File: config.mk
export PLATFORM = ihp-sg13g2
export DESIGN_NAME = mem_loader
export DESIGN_NICKNAME = d
export VERILOG_FILES = /design/src/rtl/mem_loader.sv
export SDC_FILE = /design/constraint.sdc
export NUM_CORES = 1
export LEC_CHECK = 0
export ABC_AREA = 1
export BUFFER_PORTS_ARGS = -buffer_cell sg13g2_buf_2
export CORE_MARGIN = 24
export CORE_UTILIZATION = 61
export DETAILED_ROUTE_END_ITERATION = 10
export PLACE_DENSITY = 0.93
export SYNTH_ARGS = -nofsm -noshare
export SYNTH_HDL_FRONTEND = slang
export SYNTH_SLANG_ARGS = --single-unit
File: constraint.sdc
create_clock -name clk -period 3.39 [get_ports clk]
set_clock_uncertainty 0.1 [all_clocks]
set_input_delay 0.5085 -clock clk [delete_from_list [all_inputs] [get_ports clk]]
set_output_delay 0.5085 -clock clk [all_outputs]
set_load 0.005 [all_outputs]
File: src/rtl/mem_loader.sv
`default_nettype none
// ============================================================================
// Module      : mem_loader
// Description : Boot-time program loader. Takes a byte stream over valid/ready,
//               assembles little-endian words and writes them to consecutive
//               main-memory addresses from 0. The CPU is held in reset until
//               the complete image has been written.
//               Supports ADDR_WIDTH up to 15, so that the 16-bit header count
//               can be range-checked against the memory depth.
// Revision    : 1.0  initial release
// ============================================================================
module mem_loader #(
    parameter int ADDR_WIDTH = 12,
    parameter int DATA_WIDTH = 32
) (
    input  logic                  clk,
    input  logic                  rst_n,
    input  logic                  start,
    input  logic [7:0]            rx_data,
    input  logic                  rx_valid,
    output logic                  rx_ready,
    output logic [ADDR_WIDTH-1:0] ram_addr,
    output logic [DATA_WIDTH-1:0] ram_data,
    output logic                  ram_load,
    output logic                  cpu_rst_n,
    output logic                  busy,
    output logic                  done,
    output logic                  error
);

    localparam int c_BPW  = DATA_WIDTH / 8;
    localparam int c_IDXW = (c_BPW > 1) ? $clog2(c_BPW) : 1;
    localparam logic [c_IDXW-1:0] c_LAST_IDX = c_IDXW'(c_BPW - 1);
    localparam logic [16:0]       c_DEPTH    = 17'd1 << ADDR_WIDTH;

    typedef enum logic [3:0] {
        S_IDLE  = 4'd0,
        S_HDR0  = 4'd1,
        S_HDR1  = 4'd2,
        S_BYTE  = 4'd3,
        S_SETUP = 4'd4,
        S_WRITE = 4'd5,
        S_HOLD  = 4'd6,
        S_DONE  = 4'd7,
        S_ERROR = 4'd8
    } state_t;

    state_t                r_state;
    state_t                w_next_state;

    logic [7:0]            r_hdr_lo;
    logic [ADDR_WIDTH:0]   r_num_words;
    logic [ADDR_WIDTH:0]   r_word_cnt;
    logic [c_IDXW-1:0]     r_idx;
    logic [ADDR_WIDTH-1:0] r_ram_addr;
    logic [DATA_WIDTH-1:0] r_ram_data;
    logic                  r_rx_ready;
    logic                  r_ram_load;
    logic                  r_cpu_rst_n;
    logic                  r_busy;
    logic                  r_done;
    logic                  r_error;

    logic                  w_xfer;
    logic [15:0]           w_hdr_n;
    logic                  w_hdr_zero;
    logic                  w_hdr_big;
    logic                  w_last_byte;
    logic [ADDR_WIDTH:0]   w_cnt_inc;
    logic                  w_nxt_rx_ready;
    logic                  w_nxt_ram_load;
    logic                  w_nxt_cpu_rst_n;
    logic                  w_nxt_busy;
    logic                  w_nxt_done;
    logic                  w_nxt_error;

    assign w_xfer      = rx_valid & r_rx_ready;
    assign w_hdr_n     = {rx_data, r_hdr_lo};
    assign w_hdr_zero  = (w_hdr_n == 16'd0);
    assign w_hdr_big   = ({1'b0, w_hdr_n} > c_DEPTH);
    assign w_last_byte = (r_idx == c_LAST_IDX);
    assign w_cnt_inc   = r_word_cnt + 1'b1;

    // State register
    always_ff @(posedge clk or negedge rst_n) begin
        if (!rst_n) begin
            r_state <= S_IDLE;
        end else begin
            r_state <= w_next_state;
        end
    end

    // Next-state logic; outputs are decoded from the next state so they can be registered
    always_comb begin
        w_next_state    = r_state;
        w_nxt_rx_ready  = 1'b0;
        w_nxt_ram_load  = 1'b0;
        w_nxt_cpu_rst_n = 1'b0;
        w_nxt_busy      = 1'b0;
        w_nxt_done      = 1'b0;
        w_nxt_error     = 1'b0;

        case (r_state)
            S_IDLE, S_DONE, S_ERROR: begin
                if (start) w_next_state = S_HDR0;
            end
            S_HDR0: begin
                if (w_xfer) w_next_state = S_HDR1;
            end
            S_HDR1: begin
                if (w_xfer) begin
                    if (w_hdr_zero)     w_next_state = S_DONE;
                    else if (w_hdr_big) w_next_state = S_ERROR;
                    else                w_next_state = S_BYTE;
                end
            end
            S_BYTE: begin
                if (w_xfer && w_last_byte) w_next_state = S_SETUP;
            end
            S_SETUP: w_next_state = S_WRITE;
            S_WRITE: w_next_state = S_HOLD;
            S_HOLD: begin
                if (w_cnt_inc == r_num_words) w_next_state = S_DONE;
                else                          w_next_state = S_BYTE;
            end
            default: w_next_state = S_IDLE;
        endcase

        case (w_next_state)
            S_HDR0, S_HDR1, S_BYTE: begin
                w_nxt_rx_ready = 1'b1;
                w_nxt_busy     = 1'b1;
            end
            S_SETUP, S_HOLD: w_nxt_busy = 1'b1;
            S_WRITE: begin
                w_nxt_busy     = 1'b1;
                w_nxt_ram_load = 1'b1;
            end
            S_DONE: begin
                w_nxt_done      = 1'b1;
                w_nxt_cpu_rst_n = 1'b1;
            end
            S_ERROR: w_nxt_error = 1'b1;
            default: ;
        endcase
    end

    // Header capture, word assembly and address/counter bookkeeping
    always_ff @(posedge clk or negedge rst_n) begin
        if (!rst_n) begin
            r_hdr_lo    <= '0;
            r_num_words <= '0;
            r_word_cnt  <= '0;
            r_idx       <= '0;
            r_ram_addr  <= '0;
            r_ram_data  <= '0;
        end else begin
            case (r_state)
                S_HDR0: begin
                    if (w_xfer) r_hdr_lo <= rx_data;
                end
                S_HDR1: begin
                    if (w_xfer) begin
                        // Truncation only matters for oversize counts, which go to ERROR
                        r_num_words <= w_hdr_n[ADDR_WIDTH:0];
                        r_word_cnt  <= '0;
                        r_idx       <= '0;
                    end
                end
                S_BYTE: begin
                    if (w_xfer) begin
                        r_ram_data[{r_idx, 3'b000} +: 8] <= rx_data;
                        if (w_last_byte) begin
                            r_idx      <= '0;
                            // Address is presented together with the finished word in SETUP
                            r_ram_addr <= r_word_cnt[ADDR_WIDTH-1:0];
                        end else begin
                            r_idx <= r_idx + 1'b1;
                        end
                    end
                end
                S_HOLD: r_word_cnt <= w_cnt_inc;
                default: ;
            endcase
        end
    end

    // Registered status and handshake outputs
    always_ff @(posedge clk or negedge rst_n) begin
        if (!rst_n) begin
            r_rx_ready  <= 1'b0;
            r_ram_load  <= 1'b0;
            r_cpu_rst_n <= 1'b0;
            r_busy      <= 1'b0;
            r_done      <= 1'b0;
            r_error     <= 1'b0;
        end else begin
            r_rx_ready  <= w_nxt_rx_ready;
            r_ram_load  <= w_nxt_ram_load;
            r_cpu_rst_n <= w_nxt_cpu_rst_n;
            r_busy      <= w_nxt_busy;
            r_done      <= w_nxt_done;
            r_error     <= w_nxt_error;
        end
    end

    assign rx_ready  = r_rx_ready;
    assign ram_addr  = r_ram_addr;
    assign ram_data  = r_ram_data;
    assign ram_load  = r_ram_load;
    assign cpu_rst_n = r_cpu_rst_n;
    assign busy      = r_busy;
    assign done      = r_done;
    assign error     = r_error;

endmodule
`default_nettype wire
==> load_flow_metrics.sql, run 1 <==
INSERT INTO impl_metrics (metric_group, metric, value, unit) VALUES
('synth', 'postSynthRegisterBits', '88', ''),
('detailed_routing', 'route.vias.total', '3282', ''),
('synth', 'synthesis.nets', '446', ''),
('detailed_routing', 'drt_iter0_drc', '289', ''),
('pwr', 'total_power', '3.75', 'mW'),
('detailed_routing', 'detail_route.first_pass.iterations', '4', ''),
('detailed_routing', 'antenna_violating_nets_post_route', '0', ''),
('synth', 'synth_largest_area_cell', 'sg13g2_dfrbpq_1', ''),
('detailed_routing', 'avgViaCountPerCell', '6.13', ''),
('cells_and_area', 'p_r_area_growth_vs_syn', '15.1', '%'),
('setup_path', 'r2r_cells', '15', ''),
('detailed_routing', 'routed-wl-metal3', '5770', 'um'),
('setup_path', 'cp_data_required_time', '3.50', 'ns'),
('floorplan', 'num_rows', '28', ''),
('clocking', 'cts_post_setup_buffers_inserted', '0', ''),
('timing', 'achievable-frequency', '541', 'MHz'),
('global_routing', 'wire_length_of_the_first_global_routing_pass', '22000', 'um'),
('setup_path', 'cp.arrival', '1.96', 'ns'),
('cells_and_area', 'most_frequent_standard_cell_in_the_layout_excluding_fill_and_tap_cells', 'sg13g2_nand2_1', ''),
('cells_and_area', 'finish.instance_area', '8260', 'um^2'),
('worst_hold_path', 'hold_path.class', 'flop to flop', ''),
('setup_path', 'cp_slowest_stage_delay', '0.27', 'ns'),
('cells_and_area', 'n_antenna_cell', '0', ''),
('place', 'dpl_cell_area', '7830', 'um^2'),
('clocking', 'post_cts_resized', '0', ''),
('global_routing', 'grt_start_max_net_pins', '17', ''),
('setup_path', 'critical_path.max_fanout', '8', ''),
('floorplan', 'die-area', '24500', 'um^2'),
('timing', 'finalCriticalPeriod', '1.85', 'ns'),
('place', 'pre_cts_ws', '1.46', 'ns'),
('setup_path', 'timing.setup.critical_path_class', 'flop to flop', ''),
('floorplan', 'placeableCoreArea', '11400', 'um^2'),
('synth', 'synth_area_per_cell', '16.5', 'um^2'),
('floorplan', 'die-height', '156', 'um'),
('global_routing', 'first_global_vias', '3284', ''),
('cells_and_area', 'multi_input_area', '2500', 'um^2'),
('timing', 'report.final.hold_viol_count', '0', ''),
('timing', 'rsz0062_at_grt', 'no', ''),
('synth', 'synth.distinct_cells', '23', ''),
('synth', 'synth_cells', '434', ''),
('cells_and_area', 'layout.filler_cells', '508', ''),
('clocking', 'cts_hold_buf', '0', ''),
('setup_path', 'cp_cell_sequence', 'nand2_1 > nor3_1 > nand2_1 > nand2_1 > nand2_1 > xor2_1 > nand2_1 > nor2_1 > nand2_1 > nor2b_1 > nand2_2 > nor2b_2 > nand3_1 > nand3_1 > nand2_1', ''),
('status', 'violations_in_the_final_reports', 'fanout limit', ''),
('status', 'status', 'complete, but fails checks', ''),
('clocking', 'clock_tree.root_cell', 'sg13g2_buf_4', ''),
('clocking', 'cts_num_sinks', '88', ''),
('pwr', 'peakVddDrop', '3590', 'uV'),
('floorplan', 'tap-cell-count', '0', ''),
('pwr', 'power.leakage', '250', 'nW'),
('detailed_routing', 'routed_wire_length_per_instance', '26.1', 'um'),
('clocking', 'tritoncts', 'built', ''),
('cells_and_area', 'fin_nets', '541', ''),
('synth', 'synth.yosys.seq_area_share', '0.601', ''),
('detailed_routing', 'detailroute.wirelength.metal4', '700', 'um'),
('cells_and_area', 'register_area', '4310', 'um^2'),
('clocking', 'cts_buffer_count', '17', ''),
('timing', 'fin_setup_tns', '0', 'ns'),
('timing', 'finalSetupViolCount', '0', ''),
('setup_path', 'library_cell_contributing_the_largest_single_delay_on_the_critical_path', 'sg13g2_dfrbpq_1', ''),
('setup_path', 'cp_common_cell', 'sg13g2_nand2_1', ''),
('timing', 'fanout_violations', '1', ''),
('synth', 'synth.area.top_cells', 'sg13g2_dfrbpq_1 (60%), sg13g2_nand2_1 (10%), sg13g2_o21ai_1 (6.6%)', ''),
('global_routing', 'congestion_overflow_gr', '0', ''),
('place', 'numPortBuffers', '61', ''),
('setup_path', 'setup.worst_path.end_class', 'flop', ''),
('floorplan', 'initial_core_util', '0.628', ''),
('global_routing', 'grtUsageTotal', '0.0804', ''),
('timing', 'tightestPinTransition', '0.284', 'ns'),
('timing', 'fin_crit_sh', '0.546', ''),
('detailed_routing', 'drt_drc_violations_left', '0', '');
[registers in the layout, summed over array words and instances (netlist names)]
name         cells
r_hdr_lo         8
rx_ready         1
r_idx            2
error            1
done             1
ram_load         1
r_word_cnt      13
busy             1
r_state          3
ram_addr        12
r_num_words     13
ram_data        32
[through the flow]
stage | utilization | hold slack (ns) | cells
floorplan | - | 0.164 | 434
global placement | 0.685 | 0.177 | 510
detailed placement | 0.685 | 0.186 | 510
CTS | 0.723 | 0.192 | 535
global route | 0.723 | 0.202 | 535
finish | 0.723 | 0.190 | 535
[kinds of logic after synthesis]
logic type,synth area share
AO/OA/AOI/OAI,0.102
AND/OR/NAND/NOR,0.216
buffers and inverters,0.0516
flip-flops,0.601
multiplexers,0.0152
XOR/XNOR,0.0142
[cell type report]
cell class / instances / share of cell area
clock buffers: 17 / 0.0474
clock inverters: 8 / 0.00527
inverters: 41 / 0.0270
multi-input cells: 287 / 0.302
flip-flops and latches: 88 / 0.522
repair buffers: 94 / 0.0962
[power breakdown]
group	internal, mW	switching [mW]	total (mW)
registers	2.05	0.210	2.26
logic	0.390	0.476	0.866
clock network	0.362	0.256	0.619
[path summary, 6_finish.rpt]
| check | from | to | slack (ns) |
|---|---|---|---|
| min in group asynchronous | rst_n | ram_data[14]$_DFFE_PN0P_ | 0.28 |
| hold / removal | ram_data[12]$_DFFE_PN0P_ | ram_data[12]$_DFFE_PN0P_ | 0.19 |
| setup / recovery | r_word_cnt[0]$_DFFE_PN0P_ | busy$_DFF_PN0_ | 1.54 |
| hold reg to reg | ram_data[12]$_DFFE_PN0P_ | ram_data[12]$_DFFE_PN0P_ | 0.19 |
| setup reg to reg | r_word_cnt[0]$_DFFE_PN0P_ | busy$_DFF_PN0_ | 1.54 |
| max in group asynchronous | rst_n | r_num_words[4]$_DFFE_PN0P_ | 2.04 |
[worst max-delay path, delay by kind of cell, from the launching register on]
| family | cells | cell delay (ns) |
|---|---|---|
| xor+xnor | 1 | 0.12 |
| flops | 1 | 0.27 |
| simple gates | 14 | 1.23 |
[per-layer routing]
layer   part of all wire  GRT usage  vias to the layer above
Metal1                 -          -                     1677
Metal2              0.54      0.214                     1493
Metal3              0.41      0.117                      112
Metal4             0.050    0.00151                        0
Metal5                 0          0                        -
[synthesized netlist by cell type (all sizes together)]
cell,number
o21ai,52
xor2,5
dfrbpq,88
nor4,5
nand2,104
nor2,39
nor2b,5
and3,1
mux2,6
buf,18
xnor2,2
inv,41
nand4,4
nand3,22
and2,1
nand2b,4
nor3,8
a21oi,29
Note: power is estimated with default switching activity, not from simulation.
==> run 2: changes to the inputs <==
- ABC_AREA: 1 -> 0
- CORE_UTILIZATION: 61 -> 57
- PLACE_DENSITY: 0.93 -> 0.88
- clock period: 3.39 -> 1.9 ns (I/O delays scaled with it)
==> run 2 against run 1 <==
Net effect:
- the flow still finishes with violations (fanout limit)
- highest routed layer is now Metal5
- count of clock-buffer cells in the layout stayed put
- area after synthesis increased by 4.2%
- die area rose by 7.9%
- critical path type unchanged
- sequential power grew 76%
==> load_flow_metrics.sql, run 2 <==
INSERT INTO impl_metrics (metric_group, metric, value, unit) VALUES
('status', 'status', 'complete, but fails checks', ''),
('status', 'violations_in_the_final_reports', 'fanout limit', ''),
('synth', 'synth_cells', '354', ''),
('timing', 'fin_setup_tns', '0', 'ns'),
('cells_and_area', 'most_frequent_standard_cell_in_the_layout_excluding_fill_and_tap_cells', 'sg13g2_dfrbpq_1', ''),
('timing', 'maxSlewHeadroom', '0.840', ''),
('synth', 'postSynthRegisterBits', '88', ''),
('timing', 'rsz0062_at_grt', 'no', ''),
('synth', 'synth_largest_area_cell', 'sg13g2_dfrbpq_1', ''),
('setup_path', 'timing.setup.critical_path_class', 'flop to flop', ''),
('floorplan', 'num_rows', '29', ''),
('synth', 'most_frequent_cells_after_synthesis', 'sg13g2_dfrbpq_1 (88), sg13g2_mux2_1 (69), sg13g2_o21ai_1 (23), sg13g2_nor2_1 (20), sg13g2_nand2_1 (17)', ''),
('floorplan', 'initial_core_util', '0.597', ''),
('place', 'place.detailed.instances', '430', ''),
('cells_and_area', 'layoutNonFillerInstCount', '455', ''),
('setup_path', 'critical_path.max_fanout', '8', ''),
('clocking', 'clock_network_latency_to_the_later_pin_of_the_worst_skew_pair', '0.34', 'ns'),
('timing', 'fanout_violations', '1', ''),
('setup_path', 'cp.arrival', '1.80', 'ns'),
('synth', 'post_synth_instance_area', '7480', 'um^2'),
('pwr', 'total_power', '6.68', 'mW'),
('timing', 'fin_crit_sh', '0.893', ''),
('cells_and_area', 'n_antenna_cell', '0', ''),
('floorplan', 'i_o_pin_count', '62', ''),
('timing', 'report.final.hold_viol_count', '0', ''),
('global_routing', 'initial_antenna_violation_count', '0', ''),
('synth', 'synthesis.nets', '366', ''),
('cells_and_area', 'p_r_area_growth_vs_syn', '14.7', '%'),
('place', 'numPortBuffers', '61', ''),
('synth', 'yosys_warnings', '1', ''),
('timing', 'tightestPinTransition', '0.402', 'ns'),
('place', 'gp_congestion', '0.515', ''),
('setup_path', 'setup.worst_path.end_class', 'flop', ''),
('clocking', 'cts_post_setup_buffers_inserted', '0', ''),
('detailed_routing', 'antenna_violating_nets_post_route', '0', ''),
('global_routing', 'wire_length_of_the_first_global_routing_pass', '21400', 'um'),
('timing', 'finalMaxSlewViolations', '0', ''),
('worst_hold_path', 'hold_path.class', 'input pin to asynchronous set/reset pin', ''),
('setup_path', 'critical_path.startpoint_type', 'flop', ''),
('floorplan', 'tap-cell-count', '0', ''),
('synth', 'synth.yosys.seq_area_share', '0.577', ''),
('pwr', 'power_density', '779', 'nW/um^2'),
('clocking', 'cts_hold_buf', '0', ''),
('setup_path', 'cp_data_required_time', '2.01', 'ns'),
('detailed_routing', 'detail_route.first_pass.iterations', '4', ''),
('floorplan', 'die_width', '163', 'um'),
('synth', 'synth.distinct_cells', '33', ''),
('clocking', 'tritoncts', 'built', ''),
('floorplan', 'die-area', '26400', 'um^2'),
('pwr', 'power.leakage', '307', 'nW'),
('global_routing', 'grt_start_max_net_pins', '17', ''),
('cells_and_area', 'final_core_util', '0.685', ''),
('detailed_routing', 'route.vias.total', '2923', ''),
('synth', 'synthDominantCellAreaShare', '0.577', ''),
('cells_and_area', 'post_route_cells_drive_above_1_share', '0.189', ''),
('synth', 'postSynth.topFlopCell', 'sg13g2_dfrbpq_1', ''),
('timing', 'achievable-frequency', '589', 'MHz'),
('synth', 'synth_area_per_cell', '21.1', 'um^2'),
('detailed_routing', 'drt_iter0_drc', '195', ''),
('pwr', 'peakVddDrop', '6810', 'uV'),
('place', 'detailed_place_hpwl', '10200', 'um'),
('detailed_routing', 'drt_drc_violations_left', '0', ''),
('synth', 'most_frequent_cell_after_synthesis', 'sg13g2_dfrbpq_1', ''),
('detailed_routing', 'routed_wire_length', '13200', 'um'),
('floorplan', 'placeableCoreArea', '12500', 'um^2'),
('run', 'cap_viol_max_count', '0', ''),
('global_routing', 'congestion_overflow_gr', '0', ''),
('floorplan', 'die-height', '163', 'um'),
('synth', 'synth.area.top_cells', 'sg13g2_dfrbpq_1 (58%), sg13g2_mux2_1 (17%), sg13g2_o21ai_1 (2.8%)', ''),
('global_routing', 'first_global_vias', '3091', ''),
('clocking', 'clock_tree_buf_depth', '2', ''),
('cells_and_area', 'fin_nets', '461', ''),
('cells_and_area', 'largest_reg_flops', '32', ''),
('timing', 'finalSetupViolCount', '0', ''),
('global_routing', 'grtUsageTotal', '0.0720', ''),
('detailed_routing', 'avgViaCountPerCell', '6.42', ''),
('clocking', 'htreeDepth', '4', ''),
('clocking', 'clk_pin_slew_worst_paths', '0.03', 'ns'),
('clocking', 'cts_buffer_count', '17', ''),
('timing', 'finalCriticalPeriod', '1.70', 'ns'),
('detailed_routing', 'routed_wire_length_per_instance', '29.0', 'um'),
('cells_and_area', 'layout.cells.most_common_list', 'sg13g2_dfrbpq_1 (88), sg13g2_mux2_1 (69), sg13g2_buf_2 (62)', ''),
('clocking', 'cts_num_sinks', '88', ''),
('clocking', 'post_cts_resized', '0', ''),
('cells_and_area', 'layout.filler_cells', '545', ''),
('clocking', 'clock_tree.root_cell', 'sg13g2_buf_4', '');
[run 2: changes by cell type in the layout (fill, tap and decap cells not counted), sizes merged, moves of 8 or more]
cell,before,now
inv,49,16
nor2,39,21
a21oi,29,13
o21ai,52,23
nand3,22,13
and2,1,9
mux2,6,70
nand2,104,17
[run 2: routing by layer]
layer | GRT usage | part of all wire | wire length, um
Metal5 | 0 | 0.00045 | 6
Metal4 | 0.000344 | 0.029 | 384
Metal3 | 0.113 | 0.44 | 5830
Metal2 | 0.182 | 0.53 | 6980
[run 2: layout make-up]
class,count,area [um^2],share of cell area
flip-flops and latches,88,4310,0.503
inverters,8,43.5,0.00508
multi-input cells,238,2940,0.343
repair buffers,96,842,0.0982
clock buffers,17,392,0.0457
clock inverters,8,43.5,0.00508
[run 2: cell families (layout without fill, tap and decap cells)]
family / after synthesis / after routing / share of synthesized area
xor+xnor: 12 / 12 / 0.0233
compound gates: 45 / 45 / 0.0582
flops: 88 / 88 / 0.577
simple gates: 111 / 111 / 0.142
mux: 70 / 70 / 0.170
buf+inv: 28 / 129 / 0.0298
[run 2: worst max-delay path, stage by stage, from the launching register on]
cell and delay, ns:
sg13g2_dfrbpq_1 0.25, sg13g2_nand4_1 0.29, sg13g2_nor4_2 0.39, sg13g2_nand4_1 0.19, sg13g2_nand4_1 0.09, sg13g2_nand4_1 0.15
sg13g2_a21oi_1 0.11
[run 2: where the power goes]
group | switching, mW | internal (mW)
Clock | 0.448 | 0.647
Sequential | 0.381 | 3.60
Combinational | 0.699 | 0.910
Total | 1.53 | 5.15
[run 2: path summary, 6_finish.rpt]
check / from / end / slack [ns] / cells past startpoint
setup / recovery: r_word_cnt[3]$_DFFE_PN0P_ / done$_DFF_PN0_ / 0.20 / 6
hold / removal: rst_n / ram_data[12]$_DFFE_PN0P_ / 0.09 / 1
setup reg to reg: r_word_cnt[3]$_DFFE_PN0P_ / done$_DFF_PN0_ / 0.20 / 6
hold reg to reg: ram_addr[4]$_DFFE_PN0P_ / ram_addr[4]$_DFFE_PN0P_ / 0.22 / 1
max in group asynchronous: rst_n / r_num_words[10]$_DFFE_PN0P_ / 1.09 / 3
min in group clk: rx_data[6] / ram_data[6]$_DFFE_PN0P_ / 0.09 / 2
[run 2: stage by stage]
stage / worst slack [ns] / area, um^2 / hold slack (ns)
after floorplan: 0.397 / 7480 / 0.184
after global placement: 0.253 / 8140 / 0.203
after detailed placement: 0.180 / 8140 / 0.209
after CTS: 0.232 / 8570 / 0.0673
after global routing: 0.0724 / 8570 / 0.0565
final: 0.203 / 8570 / 0.0852
==> run 3: changes to the inputs <==
==> constraint.sdc (replaced) <==
create_clock -name clk -period 1.9 [get_ports clk]
set_clock_uncertainty 0.1 [all_clocks]
set_input_delay 0.19 -clock clk [delete_from_list [all_inputs] [get_ports clk]]
set_output_delay 0.19 -clock clk [all_outputs]
set_load 0.005 [all_outputs]
==> run 3 against run 2 <==
Net effect:
- maximum frequency fell by 1.2%
- hold slack worse by 0.068 ns
- sequential power hardly changed
- via count fell by 1.5%
- final cell count up 1.3%
- total power barely moved
- count of clock-buffer cells in the layout unchanged
- die area did not move
- combinational power about the same
- highest routed layer unchanged
- first-iteration DRC count shrank 24%
- the run still ends with fanout limit unresolved
- register-to-register slack worse by 0.02 ns
- routed wire length fell by 1.6%
==> load_flow_metrics.sql, run 3 (same netlist as run 2, synthesis figures left out) <==
INSERT INTO impl_metrics (metric_group, metric, value, unit) VALUES
('timing', 'finalSetupViolCount', '0', ''),
('detailed_routing', 'detail_route.first_pass.iterations', '4', ''),
('clocking', 'htreeDepth', '4', ''),
('pwr', 'power.leakage', '300', 'nW'),
('cells_and_area', 'most_frequent_standard_cell_in_the_layout_excluding_fill_and_tap_cells', 'sg13g2_dfrbpq_1', ''),
('detailed_routing', 'detailroute.wirelength.metal4', '276', 'um'),
('worst_hold_path', 'hold_path.class', 'input pin to flop', ''),
('run', 'cap_viol_max_count', '0', ''),
('clocking', 'tritoncts', 'built', ''),
('cells_and_area', 'layout.cells.most_common_list', 'sg13g2_dfrbpq_1 (88), sg13g2_mux2_1 (69), sg13g2_buf_2 (64)', ''),
('cells_and_area', 'largest_reg_flops', '32', ''),
('pwr', 'peakVddDrop', '9750', 'uV'),
('timing', 'fin_setup_tns', '0', 'ns'),
('floorplan', 'die_width', '163', 'um'),
('setup_path', 'cp_data_required_time', '2.01', 'ns'),
('setup_path', 'library_cell_contributing_the_largest_single_delay_on_the_critical_path', 'sg13g2_buf_1', ''),
('clocking', 'clk_pin_slew_worst_paths', '0.03', 'ns'),
('worst_hold_path', 'worst_hold_path.num_cells', '2', ''),
('timing', 'achievable-frequency', '582', 'MHz'),
('pwr', 'p_sw', '1.52', 'mW'),
('global_routing', 'initial_antenna_violation_count', '0', ''),
('detailed_routing', 'drt_iter0_drc', '149', ''),
('pwr', 'power_density', '770', 'nW/um^2'),
('cells_and_area', 'fin_nets', '467', ''),
('timing', 'report.final.hold_viol_count', '0', ''),
('cells_and_area', 'p_r_area_growth_vs_syn', '16.1', '%'),
('detailed_routing', 'routed_wire_length_per_instance', '28.2', 'um'),
('timing', 'tightestPinTransition', '0.407', 'ns'),
('floorplan', 'initial_core_util', '0.597', ''),
('detailed_routing', 'avgViaCountPerCell', '6.25', ''),
('cells_and_area', 'n_antenna_cell', '0', ''),
('clocking', 'cts_post_setup_buffers_inserted', '0', ''),
('cells_and_area', 'post_route_cells_drive_above_1_share', '0.189', ''),
('clocking', 'cts_num_sinks', '88', ''),
('setup_path', 'cp_slowest_stage_delay', '0.29', 'ns'),
('detailed_routing', 'route.vias.total', '2880', ''),
('place', 'numPortBuffers', '61', ''),
('setup_path', 'cp.arrival', '1.83', 'ns'),
('timing', 'finalMaxSlewViolations', '0', ''),
('clocking', 'post_cts_resized', '0', ''),
('floorplan', 'i_o_pin_count', '62', ''),
('floorplan', 'die-height', '163', 'um'),
('clocking', 'clock_tree.root_cell', 'sg13g2_buf_4', ''),
('clocking', 'cts_hold_buf', '6', ''),
('setup_path', 'critical_path.max_fanout', '8', ''),
('status', 'status', 'complete, but fails checks', ''),
('pwr', 'power_frac_comb', '0.240', ''),
('global_routing', 'first_global_vias', '3039', ''),
('floorplan', 'tap-cell-count', '0', ''),
('detailed_routing', 'detail_route.wirelength.metal2', '6830', 'um'),
('clocking', 'clock_tree_buf_depth', '2', ''),
('pwr', 'power.clock.fraction', '0.164', ''),
('timing', 'fin_crit_sh', '0.904', ''),
('global_routing', 'congestion_overflow_gr', '0', ''),
('setup_path', 'r2r_cells', '6', ''),
('place', 'gp_congestion', '0.520', ''),
('global_routing', 'grtUsageTotal', '0.0692', ''),
('floorplan', 'placeableCoreArea', '12500', 'um^2'),
('clocking', 'cts_buffer_count', '17', ''),
('timing', 'rsz0062_at_grt', 'no', ''),
('global_routing', 'grt_start_max_net_pins', '17', ''),
('pwr', 'p_sw_frac', '0.228', ''),
('global_routing', 'wire_length_of_the_first_global_routing_pass', '20600', 'um'),
('timing', 'fanout_violations', '1', ''),
('detailed_routing', 'antenna_violating_nets_post_route', '0', ''),
('setup_path', 'critical_path.startpoint_type', 'flop', ''),
('pwr', 'total_power', '6.68', 'mW'),
('setup_path', 'timing.setup.critical_path_class', 'flop to flop', ''),
('pwr', 'seqPwrFrac', '0.595', ''),
('place', 'detailed_place_hpwl', '10000', 'um'),
('floorplan', 'die-area', '26400', 'um^2'),
('setup_path', 'cp_cell_sequence', 'and2_1 > nand3_1 > or2_1 > nor2_1 > buf_1 > mux2_2', ''),
('detailed_routing', 'routed-wl-metal3', '5860', 'um'),
('timing', 'maxSlewHeadroom', '0.838', ''),
('status', 'violations_in_the_final_reports', 'fanout limit', ''),
('clocking', 'clock_network_latency_to_the_later_pin_of_the_worst_skew_pair', '0.33', 'ns'),
('detailed_routing', 'drt_drc_violations_left', '0', ''),
('pwr', 'power_report.internal_total', '5.16', 'mW'),
('floorplan', 'num_rows', '29', ''),
('detailed_routing', 'routed_wire_length', '13000', 'um'),
('timing', 'finalCriticalPeriod', '1.72', 'ns'),
('setup_path', 'setup.worst_path.end_class', 'flop', '');
[run 3: cell types whose count changed in the layout (fill, tap and decap cells not counted), sizes merged]
cell         before  now
dlygate4sd3       0    8
buf             113  111
[run 3: worst paths after layout]
kind | start | to | slack, ns
setup / recovery | rx_ready$_DFF_PN0_ | ram_addr[1]$_DFFE_PN0P_ | 0.18
hold / removal | rx_data[0] | ram_data[0]$_DFFE_PN0P_ | 0.02
setup reg to reg | rx_ready$_DFF_PN0_ | ram_addr[1]$_DFFE_PN0P_ | 0.18
hold reg to reg | r_word_cnt[12]$_DFFE_PN0P_ | r_word_cnt[12]$_DFFE_PN0P_ | 0.21
max in group asynchronous | rst_n | ram_data[2]$_DFFE_PN0P_ | 0.80
min in group asynchronous | rst_n | ram_data[31]$_DFFE_PN0P_ | 0.35
[run 3: routing by layer]
metal,part of all wire,track usage,vias to the layer above
Metal4,0.021,0.000687,2
Metal2,0.53,0.170,1273
Metal5,0.0016,0,-
Metal1,-,-,1533
Metal3,0.45,0.113,72
[run 3: per-stage QoR]
step | cells | setup WS (ns) | utilization | hold WS [ns] | area, um^2
after CTS | 459 | 0.186 | 0.690 | 0.0000450 | 8650
after floorplan | 354 | 0.482 | - | 0.184 | 7480
after global placement | 428 | 0.295 | 0.648 | 0.201 | 8110
after global routing | 461 | 0.0679 | 0.693 | 0.00159 | 8680
final | 461 | 0.183 | 0.693 | 0.0167 | 8680
after detailed placement | 428 | 0.171 | 0.648 | 0.209 | 8110
[run 3: power groups by stage]
stage | Clock, mW | Combinational (mW) | Sequential, mW
after floorplan | 0 | 1.04 | 3.89
after CTS | 1.12 | 1.61 | 3.98
after detailed placement | 0 | 1.61 | 3.99
after global placement | 0 | 1.54 | 3.97
after global routing | 1.19 | 1.78 | 4.06
final | 1.10 | 1.61 | 3.98
[run 3: critical path: cells and delay by family, from the launching register on]
family	cells	cell delay, ns
AND/OR/NAND/NOR	4	0.76
flip-flops	1	0.21
buffers and inverters	1	0.29
multiplexers	1	0.24
[run 3: area by class of cell]
type / instances / area [um^2]
clock buffers: 17 / 392
inverters: 8 / 43.5
repair buffers: 102 / 945
flip-flops and latches: 88 / 4310
multi-input cells: 238 / 2940
clock inverters: 8 / 43.5
fillers: 565 / 3840
